--- src/rtl/carry_bypass_adder_pipe_pkg.sv ---
// Shared constants and elaboration-time helpers for the pipelined carry-bypass adder.
// Stage k covers blocks k*BPS .. min((k+1)*BPS, NUM_BLOCKS)-1; the helpers give its bit span.
package carry_bypass_adder_pipe_pkg;

  localparam int CBA_DEFAULT_BLOCK_LEN = 4;

  function automatic int cba_min(input int x, input int y);
    return (x < y) ? x : y;
  endfunction

  function automatic int cba_ceil_div(input int n, input int d);
    return (n + d - 1) / d;
  endfunction

  function automatic int cba_num_blocks(input int width, input int block_len);
    return width / block_len;
  endfunction

  function automatic int cba_num_stages(input int width, input int block_len, input int bps);
    return cba_ceil_div(cba_num_blocks(width, block_len), bps);
  endfunction

  function automatic int cba_stage_lo(input int k, input int block_len, input int bps);
    return k * bps * block_len;
  endfunction

  function automatic int cba_stage_hi(input int k, input int width, input int block_len,
                                      input int bps);
    return cba_min((k + 1) * bps, width / block_len) * block_len - 1;
  endfunction

endpackage

--- src/rtl/carry_bypass_adder_pipe_if.sv ---
// Operand/result bundle of the pipelined carry-bypass adder.
interface carry_bypass_adder_pipe_if #(
  parameter int WIDTH = 32
);
  // Valid/hold: when hold=0 the pipe advances and in_valid/a/b/cin are captured at the
  // rising edge; when hold=1 nothing moves and the inputs are ignored, so the source must
  // keep its operands until hold drops. out_valid qualifies sum/cout/ovf; there is no
  // backpressure beyond hold.
  logic             in_valid;
  logic             hold;
  logic [WIDTH-1:0] a;
  logic [WIDTH-1:0] b;
  logic             cin;
  logic             out_valid;
  logic [WIDTH-1:0] sum;
  logic             cout;
  logic             ovf;

  modport master (
    output in_valid, hold, a, b, cin,
    input  out_valid, sum, cout, ovf
  );

  modport slave (
    input  in_valid, hold, a, b, cin,
    output out_valid, sum, cout, ovf
  );
endinterface

--- src/rtl/carry_bypass_adder_pipe_block.sv ---
// One carry-bypass block: sums ripple from cin, the carry out skips the ripple chain
// whenever every bit of the block propagates.
module carry_bypass_block
  import carry_bypass_adder_pipe_pkg::*;
#(
  parameter int BLOCK_LEN = CBA_DEFAULT_BLOCK_LEN
) (
  input  logic [BLOCK_LEN-1:0] a,
  input  logic [BLOCK_LEN-1:0] b,
  input  logic                 cin,
  output logic [BLOCK_LEN-1:0] sum,
  output logic                 cout,
  output logic                 p
);

  logic [BLOCK_LEN:0]   c;
  logic [BLOCK_LEN-1:0] t;

  always_comb begin
    t    = a ^ b;
    c    = '0;
    c[0] = cin;
    for (int i = 0; i < BLOCK_LEN; i++) begin
      c[i+1] = (a[i] & b[i]) | (t[i] & c[i]);
    end
    sum  = t ^ c[BLOCK_LEN-1:0];
    p    = &t;
    cout = p ? cin : c[BLOCK_LEN];
  end

endmodule

--- src/rtl/carry_bypass_adder_pipe.sv ---
// Pipelined carry-bypass adder: blocks grouped into register stages, with skew registers
// carrying unused upper operand slices forward and de-skew registers collecting low sums.
module carry_bypass_adder_pipe
  import carry_bypass_adder_pipe_pkg::*;
#(
  parameter int WIDTH            = 32,
  parameter int BLOCK_LEN        = CBA_DEFAULT_BLOCK_LEN,
  parameter int BLOCKS_PER_STAGE = 2
) (
  input logic                       clk,
  input logic                       rst,
  carry_bypass_adder_pipe_if.slave  bus
);

  localparam int NUM_BLOCKS = cba_num_blocks(WIDTH, BLOCK_LEN);
  localparam int NUM_STAGES = cba_num_stages(WIDTH, BLOCK_LEN, BLOCKS_PER_STAGE);

  if (WIDTH % BLOCK_LEN != 0) begin : g_bad_width
    $error("carry_bypass_adder_pipe: WIDTH must be a multiple of BLOCK_LEN");
  end
  if (BLOCKS_PER_STAGE < 1) begin : g_bad_bps
    $error("carry_bypass_adder_pipe: BLOCKS_PER_STAGE must be at least 1");
  end
  if (NUM_BLOCKS < 1) begin : g_bad_blocks
    $error("carry_bypass_adder_pipe: WIDTH must hold at least one block");
  end

  for (genvar k = 0; k < NUM_STAGES; k++) begin : g_stage
    localparam int LO   = cba_stage_lo(k, BLOCK_LEN, BLOCKS_PER_STAGE);
    localparam int HI   = cba_stage_hi(k, WIDTH, BLOCK_LEN, BLOCKS_PER_STAGE);
    localparam int SBLK = (HI - LO + 1) / BLOCK_LEN;

    logic [HI:LO] a_s;
    logic [HI:LO] b_s;
    logic [HI:LO] s_s;
    logic         c_s;
    logic         v_s;
    logic         c_out_s;

    logic         valid_q, valid_d;
    logic         carry_q, carry_d;
    logic [HI:0]  sum_q, sum_d;

    if (k == 0) begin : g_src
      assign a_s = bus.a[HI:LO];
      assign b_s = bus.b[HI:LO];
      assign c_s = bus.cin;
      assign v_s = bus.in_valid;
      always_comb begin
        sum_d = s_s;
      end
    end else begin : g_src
      assign a_s = g_stage[k-1].g_skew.a_q[HI:LO];
      assign b_s = g_stage[k-1].g_skew.b_q[HI:LO];
      assign c_s = g_stage[k-1].carry_q;
      assign v_s = g_stage[k-1].valid_q;
      always_comb begin
        sum_d = {s_s, g_stage[k-1].sum_q};
      end
    end

    // Block carries chain combinationally inside the stage only.
    for (genvar j = 0; j < SBLK; j++) begin : g_blk
      localparam int BLO = LO + j * BLOCK_LEN;
      logic ci;
      logic co;
      logic p_unused;

      if (j == 0) begin : g_ci
        assign ci = c_s;
      end else begin : g_ci
        assign ci = g_blk[j-1].co;
      end

      carry_bypass_block #(
        .BLOCK_LEN (BLOCK_LEN)
      ) u_blk (
        .a    (a_s[BLO +: BLOCK_LEN]),
        .b    (b_s[BLO +: BLOCK_LEN]),
        .cin  (ci),
        .sum  (s_s[BLO +: BLOCK_LEN]),
        .cout (co),
        .p    (p_unused)
      );
    end

    assign c_out_s = g_blk[SBLK-1].co;

    always_comb begin
      valid_d = v_s;
      carry_d = c_out_s;
    end

    always_ff @(posedge clk) begin
      if (rst) begin
        valid_q <= 1'b0;
        carry_q <= 1'b0;
        sum_q   <= '0;
      end else if (!bus.hold) begin
        valid_q <= valid_d;
        carry_q <= carry_d;
        sum_q   <= sum_d;
      end
    end

    if (k < NUM_STAGES - 1) begin : g_skew
      logic [WIDTH-1:HI+1] a_q, a_d;
      logic [WIDTH-1:HI+1] b_q, b_d;

      if (k == 0) begin : g_in
        always_comb begin
          a_d = bus.a[WIDTH-1:HI+1];
          b_d = bus.b[WIDTH-1:HI+1];
        end
      end else begin : g_in
        always_comb begin
          a_d = g_stage[k-1].g_skew.a_q[WIDTH-1:HI+1];
          b_d = g_stage[k-1].g_skew.b_q[WIDTH-1:HI+1];
        end
      end

      always_ff @(posedge clk) begin
        if (rst) begin
          a_q <= '0;
          b_q <= '0;
        end else if (!bus.hold) begin
          a_q <= a_d;
          b_q <= b_d;
        end
      end
    end else begin : g_out
      logic ovf_q, ovf_d;

      // The carry into the MSB is recovered from the MSB's own sum bit.
      always_comb begin
        ovf_d = (a_s[WIDTH-1] ^ b_s[WIDTH-1] ^ s_s[WIDTH-1]) ^ c_out_s;
      end

      always_ff @(posedge clk) begin
        if (rst) begin
          ovf_q <= 1'b0;
        end else if (!bus.hold) begin
          ovf_q <= ovf_d;
        end
      end

      assign bus.out_valid = valid_q;
      assign bus.sum       = sum_q;
      assign bus.cout      = carry_q;
      assign bus.ovf       = ovf_q;
    end
  end

endmodule
--- src/flat_wrapper.sv ---
// flat-port wrapper written by rule: the top's interface ports become plain ports
module carry_bypass_adder_pipe_flat import carry_bypass_adder_pipe_pkg::*;
#(
  parameter int WIDTH            = 32,
  parameter int BLOCK_LEN        = CBA_DEFAULT_BLOCK_LEN,
  parameter int BLOCKS_PER_STAGE = 2
)
  (clk, rst, bus_in_valid, bus_hold, bus_a, bus_b, bus_cin, bus_out_valid, bus_sum, bus_cout, bus_ovf);
  carry_bypass_adder_pipe_if #(.WIDTH(WIDTH)) bus_i ();
  input logic clk;
  input logic rst;
  input wire logic [$bits(bus_i.in_valid)-1:0] bus_in_valid;
  input wire logic [$bits(bus_i.hold)-1:0] bus_hold;
  input wire logic [$bits(bus_i.a)-1:0] bus_a;
  input wire logic [$bits(bus_i.b)-1:0] bus_b;
  input wire logic [$bits(bus_i.cin)-1:0] bus_cin;
  output wire logic [$bits(bus_i.out_valid)-1:0] bus_out_valid;
  output wire logic [$bits(bus_i.sum)-1:0] bus_sum;
  output wire logic [$bits(bus_i.cout)-1:0] bus_cout;
  output wire logic [$bits(bus_i.ovf)-1:0] bus_ovf;
  assign bus_i.in_valid = bus_in_valid;
  assign bus_i.hold = bus_hold;
  assign bus_i.a = bus_a;
  assign bus_i.b = bus_b;
  assign bus_i.cin = bus_cin;
  assign bus_out_valid = bus_i.out_valid;
  assign bus_sum = bus_i.sum;
  assign bus_cout = bus_i.cout;
  assign bus_ovf = bus_i.ovf;
  carry_bypass_adder_pipe #(.WIDTH(WIDTH), .BLOCK_LEN(BLOCK_LEN), .BLOCKS_PER_STAGE(BLOCKS_PER_STAGE)) u_core (.clk(clk), .rst(rst), .bus(bus_i));
endmodule
--- config.mk ---
export PLATFORM = asap7
export DESIGN_NAME = carry_bypass_adder_pipe_flat
export DESIGN_NICKNAME = d
export VERILOG_FILES = /design/src/rtl/carry_bypass_adder_pipe_pkg.sv /design/src/rtl/carry_bypass_adder_pipe_if.sv /design/src/rtl/carry_bypass_adder_pipe_block.sv /design/src/rtl/carry_bypass_adder_pipe.sv /design/src/flat_wrapper.sv
export SDC_FILE = /design/constraint.sdc
export NUM_CORES = 1
export LEC_CHECK = 0
export ABC_CLOCK_PERIOD_IN_PS = 935
export CAP_MARGIN = 40
export CORE_MARGIN = 1
export CORE_UTILIZATION = 35
export CORNER = WC
export DETAILED_ROUTE_END_ITERATION = 7
export DONT_BUFFER_PORTS = 1
export SKIP_LAST_GASP = 1
export SLEW_MARGIN = 0
export SYNTH_ARGS = -nofsm -noshare
export SYNTH_HDL_FRONTEND = slang
export SYNTH_SLANG_ARGS = --single-unit
--- constraint.sdc ---
# times in ps, capacitances in fF
create_clock -name clk -period 935 [get_ports clk]
set_input_delay 187 -clock clk [delete_from_list [all_inputs] [get_ports clk]]
set_output_delay 187 -clock clk [all_outputs]
set_load 1 [all_outputs]
==> reports/qor.txt <==
status = complete, no violations
Slew @ Worst Pin = 302 ps
Pwr Total = 417 uW
most frequent cells in the layout = 241 x INVx1, 185 x NAND2x1, 185 x OA211x2, 185 x DFFHQNx1, 32 x FAx1
WP data required = 1041 ps
RD Place Congestion = 0.517
Post-CTS Setup Bufs = 0
cell chain of the critical path = INVx1 > FAx1 > INVx1 > FAx1 > INVx1 > FAx1 > INVx1 > FAx1 > INVx1 > FAx1 > INVx1 > FAx1 > FAx1 > INVx1 > FAx1 > XOR2x2 > OA211x2
crit path time final = 730 ps
PD cells = 3420 mW/mm^2
Num CTS Buffers = 17
crit path launch type = flop
post-route cell area = 122 sq um
#FFs+latches synth = 185
port buffer count = 0
leak pwr = 1240 nW
Clock Latency Late Sink = 131 ps
max layer used = M5
vias in the first global route = 5774
Critical path origin = u_core.g_stage[2].g_skew.a_q[24]$_SDFFE_PP0N_
top cell type's share of synthesized area = 39.6%
Initial DRC Count = 326
final setup violating endpoints = 0
Yosys top cell by area = DFFHQNx1
Die Area = 472 sq um
RSZ-0062 raised after global routing = false
worst hold slack = 77.1 ps
CP Max Fanout = 2
worst min path class = input pin to flop
largest net degree at the start of global routing = 371
area occupied by multi-input gates = 44.5 sq um
register area share after synthesis = 39.6%
drt wl/cell = 1.83 microns
worst vdd ir = 1.06 mV
worst min-delay path startpoint = bus_b[28]
final hold violations = 0
n_diodes = 0
P&R area growth vs syn = -10.4%
Synth Net Count = 1177
Pins Over Slew Limit = 0
Tcrit/Tclk final = 78.0%
RR Startpoint = u_core.g_stage[2].g_skew.a_q[24]$_SDFFE_PP0N_
first-pass GRT wire length = 2980 microns
Cell Rows = 72
share of cells above drive strength 1 = 25.7%
I/O Pins = 104
WL M2 = 892 microns
routed vias = 6166
Avg Cell Area, Syn = 0.126 sq um
Worst setup EP type = flop
Crit Path Class = flop to flop
fill cell count = 1807
TritonCTS clock tree = done
CTS Hold Bufs = 0
half-perimeter wire length after placement = 1260 microns
fin nets = 953
CP max-delay cell = DFFHQNx1
max cap viols = 0
Vias/cell = 6.11
Initial Utilization = 35.6%
Routed Antenna Nets = 0
normalized max-slew margin = 5.70%
clk_skew = 8.88 ps
Die H = 21.7 microns
first drt pass iteration count = 4
slowest stage delay, CP = 87 ps
Place WS = 175 ps
Synth Instances = 1076
Die X-Extent = 21.7 microns
CP dominant cell by count = FAx1
dpl cells = 975
largest cells by area after synthesis = DFFHQNx1 40%, OA211x2 16%, BUFx6f 12%
library cells used by synthesis = 11
Clk pin slew, worst setup/hold paths = 31 ps
crit path DAT = 836 ps
Placed Instance Area = 113 sq um
M3 wire len = 724 microns
final wirelength = 1840 microns
root buffer cell = BUFx4
synthesized area = 136 sq um
top cell family by delay on the critical path = adder cells
Final WS setup = 205 ps
grt ovf = 0
Detail Route M4 WL = 159 microns
fin cells = 1009
# resized after CTS = 0
Core Region = 382 sq um
total negative setup slack = 0 ps
CP bufs+invs = 7
htree depth = 4
f_max = 1370 MHz
most common cell after layout, fill and taps aside = INVx1
Clock Sinks = 185
fin util = 31.9%
Residual DRC = 0
Ys Warns = 1
Max Buffers Root-to-Sink = 2
GRT Total Usage = 4.96%
register area = 53.9 sq um
-- kinds of logic (layout without fill, tap and decap cells) --
| family | Yosys count | after routing | synth area share (%) |
|---|---|---|---|
| xor+xnor | 1 | 1 | 0.118 |
| flops | 185 | 185 | 39.6 |
| fa+ha+maj | 32 | 32 | 4.80 |
| simple gates | 185 | 185 | 11.9 |
| buf+inv | 488 | 277 | 27.7 |
| compound gates | 185 | 185 | 15.9 |
-- routing by layer --
layer	GRT usage, %	vias up
M1	-	2609
M2	12.5	3267
M3	7.61	219
M4	2.70	71
M5	1.96	0
M6	0	0
M7	0	-
-- cell usage after synthesis --
| library cell | count |
|---|---|
| INVx1 | 242 |
| DFFHQNx1 | 185 |
| NAND2x1 | 185 |
| OA211x2 | 185 |
| BUFx6f | 112 |
| BUFx2 | 103 |
| FAx1 | 32 |
| BUFx3 | 27 |
| BUFx12f | 3 |
| BUFx4f | 1 |
| XOR2x2 | 1 |
-- state kept, by name (all words and copies together), names as in the netlist --
register and cells:
u_core.g_stage.g_skew.a_q 48, u_core.g_stage.g_skew.b_q 48, u_core.g_stage.sum_q 48, u_core.bus.sum 32, u_core.g_stage.carry_q 3, u_core.g_stage.valid_q 3
u_core.bus.cout 1, u_core.bus.out_valid 1, u_core.bus.ovf 1
-- cell type report --
type                       count  share of cell area, %
sequential                   185                   44.3
clock buffer                  17                   2.76
timing repair buffer           3                  0.837
clock inverter                15                   3.49
tap                          144                   3.45
inverter                     242                   8.72
multi-input combinational    403                   36.5
-- worst register-to-register path: stages (launching register included) --
cell and delay, ps:
DFFHQNx1 87, INVx1 27, FAx1 37, INVx1 28
FAx1 36, INVx1 28, FAx1 35, INVx1 28
FAx1 35, INVx1 28, FAx1 35, INVx1 28
FAx1 49, FAx1 52, INVx1 35, FAx1 38
XOR2x2 59, OA211x2 38
-- worst paths after layout --
| check | endpoint | slack (ps) | depth (start not counted) |
|---|---|---|---|
| worst max-delay path | u_core.bus.ovf$_SDFFE_PP0N_ | 205 | 17 |
| worst min register to register | u_core.bus.sum[11]$_SDFFE_PP0N_ | 108 | 2 |
| worst min-delay path | u_core.g_stage[0].g_skew.b_q[28]$_SDFFE_PP0N_ | 77 | 1 |
| worst max register to register | u_core.bus.ovf$_SDFFE_PP0N_ | 205 | 17 |
-- power by group --
| group | leakage (nW) | total [mW] | switching [mW] | internal, mW |
|---|---|---|---|---|
| combinational | 607 | 0.0506 | 0.0240 | 0.0260 |
| clock | 111 | 0.158 | 0.0857 | 0.0720 |
| sequential | 520 | 0.209 | 0.00907 | 0.199 |
| total | 1240 | 0.417 | 0.119 | 0.297 |
No activity file was read; power rests on OpenSTA's default activity.
